[src/rtl/lc3b_write_buffer_pkg.sv]
// Shared types for the L1 eviction write buffer.
//   lc3b_wbuf_state : drain FSM state (idle between drains / write in flight)
//   line_ofs()      : number of byte-offset bits in a line of the given width
package lc3b_write_buffer_pkg;

  typedef enum logic {
    wbuf_idle,
    wbuf_write
  } lc3b_wbuf_state;

  function automatic int unsigned line_ofs(input int unsigned line_w);
    return $clog2(line_w / 8);
  endfunction

endpackage

[src/rtl/lc3b_write_buffer_if.sv]
// Bus bundle for the eviction write buffer.
//   in_*     : eviction push from L1 (in_ready = not full)
//   lookup_* : L1 miss probe into buffered lines (combinational)
//   mem_*    : pmem-style drain handshake toward the next memory level
//   empty/count : occupancy status
// slave modport is the buffer's view, master is the L1/memory side.
interface lc3b_write_buffer_if #(
  parameter int unsigned LINE_W = 128,
  parameter int unsigned DEPTH  = 4,
  parameter int unsigned ADDR_W = 16
);
  localparam int unsigned CW = $clog2(DEPTH) + 1;

  logic              in_write;
  logic [ADDR_W-1:0] in_addr;
  logic [LINE_W-1:0] in_wdata;
  logic              in_ready;
  logic [ADDR_W-1:0] lookup_addr;
  logic              lookup_hit;
  logic [LINE_W-1:0] lookup_rdata;
  logic              mem_write;
  logic [ADDR_W-1:0] mem_address;
  logic [LINE_W-1:0] mem_wdata;
  logic              mem_resp;
  logic              empty;
  logic [CW-1:0]     count;

  modport slave (
    input  in_write, in_addr, in_wdata, lookup_addr, mem_resp,
    output in_ready, lookup_hit, lookup_rdata, mem_write, mem_address, mem_wdata,
           empty, count
  );

  modport master (
    output in_write, in_addr, in_wdata, lookup_addr, mem_resp,
    input  in_ready, lookup_hit, lookup_rdata, mem_write, mem_address, mem_wdata,
           empty, count
  );

endinterface

[src/rtl/lc3b_write_buffer_match.sv]
// Tag match with newest-first priority over the circular buffer.
//   valid : per-entry qualifier mask
//   tags  : per-entry line tags
//   probe : tag being searched for
//   tail  : next free slot; the slot just before it is the newest entry
//   hit   : some qualified entry matches
//   idx   : newest matching entry
module lc3b_wbuf_match #(
  parameter  int unsigned DEPTH = 4,
  parameter  int unsigned TAG_W = 12,
  localparam int unsigned PW    = $clog2(DEPTH)
) (
  input  logic [DEPTH-1:0] valid,
  input  logic [TAG_W-1:0] tags [DEPTH],
  input  logic [TAG_W-1:0] probe,
  input  logic [PW-1:0]    tail,
  output logic             hit,
  output logic [PW-1:0]    idx
);

  logic [PW-1:0] slot;

  // Walk backwards from tail-1 (newest) to tail (oldest when full); the
  // pointer arithmetic wraps naturally because DEPTH is a power of 2.
  always_comb begin
    hit  = 1'b0;
    idx  = '0;
    slot = '0;
    for (int unsigned k = 1; k <= DEPTH; k++) begin
      slot = tail - PW'(k);
      if (!hit && valid[slot] && tags[slot] == probe) begin
        hit = 1'b1;
        idx = slot;
      end
    end
  end

endmodule

[src/rtl/lc3b_write_buffer.sv]
// Eviction write buffer between L1 D-cache and next memory level.
// Accepts dirty-line pushes in one cycle, coalesces writes to a buffered
// line, drains oldest-first over mem_*, and forwards buffered data to L1
// miss lookups.
//   clk, rst : clock, synchronous active-high reset
//   bus      : lc3b_write_buffer_if slave (push, lookup, drain, status)
module lc3b_write_buffer
  import lc3b_write_buffer_pkg::*;
#(
  parameter int unsigned LINE_W = 128,
  parameter int unsigned DEPTH  = 4,
  parameter int unsigned ADDR_W = 16
) (
  input logic                 clk,
  input logic                 rst,
  lc3b_write_buffer_if.slave  bus
);

  localparam int unsigned OFS   = line_ofs(LINE_W);
  localparam int unsigned TAG_W = ADDR_W - OFS;
  localparam int unsigned PW    = $clog2(DEPTH);
  localparam int unsigned CW    = PW + 1;

  logic [DEPTH-1:0]  valid_q, valid_d;
  logic [TAG_W-1:0]  tag_q  [DEPTH];
  logic [TAG_W-1:0]  tag_d  [DEPTH];
  logic [LINE_W-1:0] data_q [DEPTH];
  logic [LINE_W-1:0] data_d [DEPTH];
  logic [PW-1:0]     head_q, head_d, tail_q, tail_d;
  logic [CW-1:0]     count_q, count_d;
  lc3b_wbuf_state    state_q, state_d;
  logic              mem_write_q, mem_write_d;

  logic [TAG_W-1:0]  in_tag, look_tag;
  logic [DEPTH-1:0]  push_mask;
  logic              push_hit, look_hit;
  logic [PW-1:0]     push_idx, look_idx;
  logic              full, push, pop, append;

  assign in_tag   = bus.in_addr[ADDR_W-1:OFS];
  assign look_tag = bus.lookup_addr[ADDR_W-1:OFS];
  assign full     = (count_q == CW'(DEPTH));
  assign push     = bus.in_write && !full;
  assign pop      = (state_q == wbuf_write) && bus.mem_resp;
  assign append   = push && !push_hit;

  // The head is frozen while its write is in flight, so it is removed from
  // the coalesce candidates; a matching push then appends a newer copy.
  always_comb begin
    push_mask = valid_q;
    if (state_q == wbuf_write) push_mask[head_q] = 1'b0;
  end

  lc3b_wbuf_match #(.DEPTH(DEPTH), .TAG_W(TAG_W)) u_push_match (
    .valid (push_mask), .tags (tag_q), .probe (in_tag), .tail (tail_q),
    .hit   (push_hit),  .idx  (push_idx)
  );

  lc3b_wbuf_match #(.DEPTH(DEPTH), .TAG_W(TAG_W)) u_look_match (
    .valid (valid_q), .tags (tag_q), .probe (look_tag), .tail (tail_q),
    .hit   (look_hit), .idx (look_idx)
  );

  always_comb begin
    valid_d = valid_q;
    tag_d   = tag_q;
    data_d  = data_q;
    head_d  = head_q;
    tail_d  = tail_q;
    state_d = state_q;

    if (pop) begin
      valid_d[head_q] = 1'b0;
      head_d          = head_q + PW'(1);
    end

    if (push) begin
      if (push_hit) begin
        data_d[push_idx] = bus.in_wdata;
      end else begin
        valid_d[tail_q] = 1'b1;
        tag_d[tail_q]   = in_tag;
        data_d[tail_q]  = bus.in_wdata;
        tail_d          = tail_q + PW'(1);
      end
    end

    count_d = count_q + CW'(append) - CW'(pop);

    // Uses the registered count so a push never starts a drain the same
    // cycle; this also gives the mandatory idle cycle between drains.
    case (state_q)
      wbuf_idle:  if (count_q != '0) state_d = wbuf_write;
      wbuf_write: if (pop)           state_d = wbuf_idle;
      default:                       state_d = wbuf_idle;
    endcase

    mem_write_d = (state_d == wbuf_write);
  end

  always_ff @(posedge clk) begin
    if (rst) begin
      valid_q     <= '0;
      head_q      <= '0;
      tail_q      <= '0;
      count_q     <= '0;
      state_q     <= wbuf_idle;
      mem_write_q <= 1'b0;
      for (int unsigned i = 0; i < DEPTH; i++) begin
        tag_q[i]  <= '0;
        data_q[i] <= '0;
      end
    end else begin
      valid_q     <= valid_d;
      head_q      <= head_d;
      tail_q      <= tail_d;
      count_q     <= count_d;
      state_q     <= state_d;
      mem_write_q <= mem_write_d;
      tag_q       <= tag_d;
      data_q      <= data_d;
    end
  end

  assign bus.in_ready     = !full;
  assign bus.empty        = (count_q == '0);
  assign bus.count        = count_q;
  assign bus.mem_write    = mem_write_q;
  assign bus.mem_address  = {tag_q[head_q], {OFS{1'b0}}};
  assign bus.mem_wdata    = data_q[head_q];
  assign bus.lookup_hit   = look_hit;
  assign bus.lookup_rdata = look_hit ? data_q[look_idx] : '0;

endmodule

[src/flat_wrapper.sv]
// flat-port wrapper written by rule: the top's interface ports become plain ports
module lc3b_write_buffer_flat import lc3b_write_buffer_pkg::*;
#(
  parameter int unsigned LINE_W = 128,
  parameter int unsigned DEPTH  = 4,
  parameter int unsigned ADDR_W = 16
)
  (clk, rst, bus_in_write, bus_in_addr, bus_in_wdata, bus_lookup_addr, bus_mem_resp, bus_in_ready, bus_lookup_hit, bus_lookup_rdata, bus_mem_write, bus_mem_address, bus_mem_wdata, bus_empty, bus_count);
  lc3b_write_buffer_if #(.LINE_W(LINE_W), .DEPTH(DEPTH), .ADDR_W(ADDR_W)) bus_i ();
  input logic clk;
  input logic rst;
  input wire logic [$bits(bus_i.in_write)-1:0] bus_in_write;
  input wire logic [$bits(bus_i.in_addr)-1:0] bus_in_addr;
  input wire logic [$bits(bus_i.in_wdata)-1:0] bus_in_wdata;
  input wire logic [$bits(bus_i.lookup_addr)-1:0] bus_lookup_addr;
  input wire logic [$bits(bus_i.mem_resp)-1:0] bus_mem_resp;
  output wire logic [$bits(bus_i.in_ready)-1:0] bus_in_ready;
  output wire logic [$bits(bus_i.lookup_hit)-1:0] bus_lookup_hit;
  output wire logic [$bits(bus_i.lookup_rdata)-1:0] bus_lookup_rdata;
  output wire logic [$bits(bus_i.mem_write)-1:0] bus_mem_write;
  output wire logic [$bits(bus_i.mem_address)-1:0] bus_mem_address;
  output wire logic [$bits(bus_i.mem_wdata)-1:0] bus_mem_wdata;
  output wire logic [$bits(bus_i.empty)-1:0] bus_empty;
  output wire logic [$bits(bus_i.count)-1:0] bus_count;
  assign bus_i.in_write = bus_in_write;
  assign bus_i.in_addr = bus_in_addr;
  assign bus_i.in_wdata = bus_in_wdata;
  assign bus_i.lookup_addr = bus_lookup_addr;
  assign bus_i.mem_resp = bus_mem_resp;
  assign bus_in_ready = bus_i.in_ready;
  assign bus_lookup_hit = bus_i.lookup_hit;
  assign bus_lookup_rdata = bus_i.lookup_rdata;
  assign bus_mem_write = bus_i.mem_write;
  assign bus_mem_address = bus_i.mem_address;
  assign bus_mem_wdata = bus_i.mem_wdata;
  assign bus_empty = bus_i.empty;
  assign bus_count = bus_i.count;
  lc3b_write_buffer #(.LINE_W(LINE_W), .DEPTH(DEPTH), .ADDR_W(ADDR_W)) u_core (.clk(clk), .rst(rst), .bus(bus_i));
endmodule
[config.mk]
export PLATFORM = asap7
export DESIGN_NAME = lc3b_write_buffer_flat
export DESIGN_NICKNAME = d
export VERILOG_FILES = /design/src/rtl/lc3b_write_buffer_pkg.sv /design/src/rtl/lc3b_write_buffer_if.sv /design/src/rtl/lc3b_write_buffer_match.sv /design/src/rtl/lc3b_write_buffer.sv /design/src/flat_wrapper.sv
export SDC_FILE = /design/constraint.sdc
export NUM_CORES = 2
export LEC_CHECK = 0
export BUFFER_PORTS_ARGS = -buffer_cell BUFx2_ASAP7_75t_R
export CORE_MARGIN = 1
export CORE_UTILIZATION = 50
export CORNER = TC
export DETAILED_ROUTE_END_ITERATION = 6
export PLACE_DENSITY = 0.71
export SETUP_SLACK_MARGIN = 10.0
export SYNTH_ARGS = -nofsm -noshare
export SYNTH_HDL_FRONTEND = slang
export SYNTH_SLANG_ARGS = --single-unit
[constraint.sdc]
# times in ps, capacitances in fF
create_clock -name clk -period 1270 [get_ports clk]
set_input_delay 127 -clock clk [delete_from_list [all_inputs] [get_ports clk]]
set_output_delay 127 -clock clk [all_outputs]
set_load 1 [all_outputs]
Yosys cells after proc, flatten, opt, wreduce, memory -nomap -nowiden
Index checks and enable logic that the tools add are counted.
{ "word_totals": {"elab_cells": 164, "inputBits": 164, "out_inout_bits": 279, "ff_bits": 572} }
{ "classes": {"bitwise": 12, "n_reduce_logical": 32, "n_addsub": 7, "mux": 75, "n_eq_ne": 9, "order_cmp": 16} }
{ "ops": {"columns": ["op", "n"], "rows": [
  ["bitwise mux 512 bit", 2],
  ["2-to-1 mux 128 bit", 7],
  ["binary-select mux 128 bit (select 2 bit)", 2],
  ["demux 128 bit (select 2 bit)", 2],
  ["2-to-1 mux 512 bit", 1],
  ["2-to-1 mux 12 bit", 11],
  ["binary-select mux 12 bit (select 2 bit)", 5],
  ["== test 12 bit", 8],
  ["bitwise mux 48 bit", 1],
  ["demux 12 bit (select 2 bit)", 1],
  [">= comparator 3 bit (second input constant)", 7],
  ["logical AND 1 bit", 21],
  ["NOT 2 -> 3 bit", 7],
  ["2-to-1 mux 1 bit", 20],
  ["binary-select mux 1 bit (select 2 bit)", 8],
  ["2-to-1 mux 2 bit", 8],
  ["2-to-1 mux 4 bit", 4],
  ["< comparator 2 x 3 -> 1 bit (second input constant)", 5],
  ["logical NOT 1 bit", 8],
  ["< comparator 3 x 1 -> 1 bit (second input constant)", 2],
  ["adder 2 x 1 -> 2 bit (second input constant)", 2],
  ["AND 4 bit", 1],
  ["demux 1 bit (select 2 bit)", 2],
  [">= comparator 2 x 1 -> 1 bit (second input constant)", 2],
  ["12 further kinds", 14]
]} }

Longest topological paths before layout
{ "logic_depth": {"ltp_word": 30, "depth_mapped": 18, "mapped_depth_nobuf": 13} }

Hierarchy
A second synthesis with hierarchy kept.
{ "hier_totals": {"cells_unflattened": 5645, "hier_area_um2": 642.774} }
{ "modules_own_cells": {"columns": ["mod", "n_inst", "area_per_inst_um2", "seq_area_each_um2", "cells_each"], "rows": [
  ["lc3b_write_buffer", 1, 547.246, 166.795, 4709],
  ["lc3b_wbuf_match", 2, 47.764, 0.000, 468]
]} }

Least setup slack after synthesis
Ideal clock, no wire load.
{ "synth_path": {"kind": "input-to-output", "from": "input bus_lookup_addr[10]", "to": "output bus_lookup_rdata[100]", "path_buffers": 4, "t_required_ps": 1143.0, "slack_ps": 595.6, "stages": 15, "t_arrival_ps": 547.4, "path_cell_list": "BUFx2 INVx1 AND2x2 AO32x1 OR5x1 OR4x1 OR4x1 BUFx2 AND2x2 AOI22x1 AND2x2 BUFx2 BUFx2 AO221x1 OAI21x1"} }
{ "synth_via": {"elab_chain_cells": 20, "word_cells_on_any_way": 27, "classes_between": "4 x eq/ne; 12 x mux; 1 x bitwise; 10 x reduce/logical"} }
{ "synth_lines": {"columns": ["item", "line", "rtl"], "rows": [
  ["start: declaration", "flat_wrapper.sv:15", "input wire logic [$bits(bus_i.lookup_addr)-1:0] bus_lookup_addr;"],
  ["== test 12 bit", "lc3b_write_buffer_match.sv:31", "if (!hit && valid[slot] && tags[slot] == probe) begin"],
  ["logical AND 1 bit", "lc3b_write_buffer_match.sv:31", null],
  ["2-to-1 mux 1 bit", "lc3b_write_buffer_match.sv:31", null],
  ["logical NOT 1 bit", "lc3b_write_buffer_match.sv:31", null],
  ["logical AND 1 bit (2 in a row)", "lc3b_write_buffer_match.sv:31", null],
  ["2-to-1 mux 1 bit", "lc3b_write_buffer_match.sv:31", null],
  ["logical NOT 1 bit", "lc3b_write_buffer_match.sv:31", null],
  ["logical AND 1 bit (2 in a row)", "lc3b_write_buffer_match.sv:31", null],
  ["2-to-1 mux 1 bit", "lc3b_write_buffer_match.sv:31", null],
  ["logical NOT 1 bit", "lc3b_write_buffer_match.sv:31", null],
  ["logical AND 1 bit (2 in a row)", "lc3b_write_buffer_match.sv:31", null],
  ["2-to-1 mux 2 bit", "lc3b_write_buffer_match.sv:31", null],
  ["NOT 2 -> 3 bit (implied by the code)", "lc3b_write_buffer.sv:132", "assign bus.lookup_rdata = look_hit ? data_q[look_idx] : '0;"],
  ["binary-select mux 128 bit (select 2 bit)", "lc3b_write_buffer.sv:132", null],
  ["2-to-1 mux 128 bit (implied by the code) (2 in a row)", "lc3b_write_buffer.sv:132", null],
  ["2-to-1 mux 128 bit (*)", "lc3b_write_buffer.sv:132", null],
  ["end: declaration", "flat_wrapper.sv:19", "output wire logic [$bits(bus_i.lookup_rdata)-1:0] bus_lookup_rdata;"]
]} }
Mark *: on every way between the ends. The rest lies on a longest branch, timed or not. The select of a mux whose other input is x is not followed.

Final worst setup path
{ "layout_path": {"from": "register u_core.tail_q[0]", "to": "output bus_lookup_rdata[103]"} }
{ "layout_via": {"elab_chain_cells": 25, "word_cells_on_any_way": 54, "classes_between": "3 x add/sub; 4 x eq/ne; 32 x mux; 5 x bitwise; 10 x reduce/logical"} }
{ "layout_lines": {"columns": ["item", "line", "rtl"], "rows": [
  ["start: declaration", "lc3b_write_buffer.sv:29", "logic [PW-1:0] head_q, head_d, tail_q, tail_d;"],
  ["start signal: assignment", "lc3b_write_buffer.sv:116", "tail_q <= tail_d;"],
  ["subtractor 2 x 1 -> 2 bit", "lc3b_write_buffer_match.sv:30", "slot = tail - PW'(k);"],
  ["NOT 2 -> 3 bit (implied by the code)", "lc3b_write_buffer_match.sv:31", null],
  ["binary-select mux 12 bit (select 2 bit)", "lc3b_write_buffer_match.sv:31", null],
  ["2-to-1 mux 12 bit (implied by the code) (2 in a row)", "lc3b_write_buffer_match.sv:31", null],
  ["== test 12 bit", "lc3b_write_buffer_match.sv:31", null],
  ["logical AND 1 bit", "lc3b_write_buffer_match.sv:31", null],
  ["2-to-1 mux 1 bit", "lc3b_write_buffer_match.sv:31", null],
  ["logical NOT 1 bit", "lc3b_write_buffer_match.sv:31", null],
  ["[6 not listed]", null, null],
  ["2-to-1 mux 1 bit", "lc3b_write_buffer_match.sv:31", null],
  ["logical NOT 1 bit", "lc3b_write_buffer_match.sv:31", null],
  ["logical AND 1 bit (2 in a row)", "lc3b_write_buffer_match.sv:31", null],
  ["2-to-1 mux 2 bit", "lc3b_write_buffer_match.sv:31", null],
  ["NOT 2 -> 3 bit (implied by the code)", "lc3b_write_buffer.sv:132", null],
  ["binary-select mux 128 bit (select 2 bit)", "lc3b_write_buffer.sv:132", null],
  ["2-to-1 mux 128 bit (implied by the code) (2 in a row)", "lc3b_write_buffer.sv:132", null],
  ["2-to-1 mux 128 bit (*)", "lc3b_write_buffer.sv:132", null]
]} }
Marks and branches as above.

==> impl_metrics.json <==
{
  "status": "finished with violations",
  "violations": "max-slew violations",
  "htreeDepth": 2,
  "relSlewSlack_pct": -8.97,
  "synthTopCellsByArea": "DFFHQNx1 30%, OAI21x1 11%, AND2x2 6.9%",
  "dr.first_iter.drc_count": 1255,
  "finalSetupViolations": 0,
  "critPathLaunch": "u_core.tail_q[0]",
  "rsz0062_at_grt": "false",
  "port_buffers": 430,
  "finalCoreUtilization_pct": 53.0,
  "viasPerCell": 8.80,
  "wl_per_cell_um": 3.11,
  "ff2ff_setup_slack_ps": 327,
  "arrival_ps": 999,
  "tns_ps": 0,
  "fin_skew_ps": 10.4,
  "hold_buffers": 0,
  "seq_area_frac_synth_pct": 29.6,
  "routed_wl_um": 15900,
  "synth_ff_type": "DFFHQNx1",
  "yosys_warnings": 1,
  "regArea_um2": 167,
  "timing.rr.end": "u_core.data_q[181]",
  "drv_cap": 0,
  "core_um2": 1120,
  "synth.most_common_cell": "DFFHQNx1",
  "finalMaxSlewViolations": 59,
  "post-route-period-util_pct": 88.7,
  "tightestPinTransition_ps": 349,
  "cts_resized": 0,
  "cts_buffer_depth": 3,
  "cts_tree": "done",
  "ys_ff_latch": 572,
  "die_area_um2": 1270,
  "fp.dieW_um": 35.6,
  "num_vias": 44900,
  "criticalPathCategory": "register to output port",
  "synth_common_cells": "572 x DFFHQNx1, 539 x OAI21x1, 443 x AND2x2",
  "synth_async_sr_flop_share_pct": 0,
  "grt_pass1_wl_um": 23100,
  "fillCellCount": 5927,
  "drive_gt1_share_pct": 37.4,
  "max_freq_mhz": 888,
  "r2r_start": "u_core.tail_q[0]",
  "clockRootBuffer": "BUFx8",
  "antenna_left": 0,
  "drc": 0,
  "vdd_drop_max_mv": 1.42,
  "die_h_um": 35.6,
  "initial_core_util_pct": 50.3,
  "hold_class": "input port to register",
  "synth_top_area_cell": "DFFHQNx1",
  "rows": 124,
  "syn_area_per_cell_um2": 0.120,
  "cts_buffers": 35,
  "endpoint_kind": "output port",
  "hpwlAfterDp_um": 9360,
  "critPathMaxFanout": 98,
  "hold_ws_ps": 53.9,
  "start_kind": "register",
  "clock-sinks": 572,
  "synthesis.area_um2": 564,
  "gp_congestion": 0.605,
  "grt-ovfl-total": 0,
  "p_leak_nw": 619,
  "ios": 443,
  "gr-usage-all-layers_pct": 14.4,
  "grt_max_degree": 156,
  "final_hold_viol_count": 0,
  "grt_pass1_vias": 39100,
  "syn_to_final_growth_pct": 5.33,
  "yosysUniqueCellTypes": 41,
  "nNetsFinal": 4935,
  "postCtsSetupRepairBufs": 0,
  "antennaDiodeCount": 0,
  "required_ps": 1143,
  "insertion_delay_ps": 100,
  "min_period_ps": 1126,
  "multiInputGateArea_um2": 353,
  "synth_top_area_share_pct": 29.6,
  "syn_inst": 4708,
  "reg2regPathDepth": 12,
  "first_pass_iters": 4,
  "path_clk_slew_ps": 17,
  "crit_end": "bus_lookup_rdata[103]",
  "power.density_nw_per_um2": 3010
}
[where the power goes]
group	switching, W	leakage (nW)	internal, W
sequential	0.0000544	127	0.000617
clock	0.000204	23.7	0.000245
combinational	0.000369	469	0.000300
[per-layer routing]
metal	up-vias	wire length [um]	GRT usage [%]
M7	-	7	0.0568
M6	2	0	0
M5	2	515	2.87
M4	399	2150	4.19
M3	3445	7490	28.7
M2	24700	5720	34.6
M1	16400	-	-
[sequential cells by signal (all words and copies together) (netlist names)]
| signal | cells |
|---|---|
| u_core.bus.count | 3 |
| u_core.data_q | 512 |
| u_core.head_q | 2 |
| u_core.state_q | 1 |
| u_core.tag_q | 48 |
| u_core.tail_q | 2 |
| u_core.valid_q | 4 |
[cells by family (layout without fill, tap and decap cells)]
family          count (synthesis)  in the layout  share of synthesized area (%)
simple gates                 1734           1734                           27.2
compound gates               1647           1647                           32.8
buf+inv                       661            746                           7.83
flops                         572            572                           29.6
xor+xnor                       92             92                           2.61
fa+ha+maj                       1              1                         0.0362
other cells                     1              4                        0.00775
[worst max-delay path: stages, from the launching register on]
cell,delay (ps)
DFFHQNx3,126
INVx3,102
AO21x1,57
AO32x1,36
OR5x1,47
OR4x1,38
OR4x1,63
AND2x2,34
AOI22x1,69
AND2x2,93
BUFx10,60
AO221x1,59
OAI21x1,17
BUFx2,23
[stage by stage]
step                area (um^2)  total power (W)  cells  setup WS, ps
finish                      595          0.00179   5107           144
global route                595          0.00184   5107           112
CTS                         594          0.00179   5105           162
detailed placement          578          0.00135   5042           272
global placement            577          0.00135   5041           275
floorplan                   565          0.00124   4711           596
[cell usage in the layout (no fill, tap or decap), types with 152 or more instances in the layout]
cell type    n
AND2x2     443
AND3x1     152
AO21x1     346
BUFx2      436
DFFHQNx1   568
INVx1      184
NAND2x1    373
NOR2x1     288
OA211x2    233
OA21x2     295
OAI21x1    539
OR3x1      281
[how the worst min path moves through the flow]
stage,from,to,slack (ps),cells past startpoint
floorplan,u_core.data_q[128],u_core.data_q[128],64,2
global placement,u_core.data_q[128],u_core.data_q[128],67,2
global route,bus_in_wdata[0],u_core.data_q[256],47,2
CTS,bus_in_wdata[0],u_core.data_q[256],48,2
finish,bus_in_wdata[0],u_core.data_q[256],54,2
detailed placement,u_core.data_q[128],u_core.data_q[128],66,2
[cell type report]
cell class              instances  share of cell area [%]
tie cells                       4                  0.0294
multi-input cells            3474                    59.4
clock buffers                  56                    2.46
inverters                     189                    1.42
clock inverters                 7                   0.240
well taps                     311                    1.53
repair buffers                494                    6.81
flip-flops and latches        572                    28.1
Power figures use the tool's default switching activity.
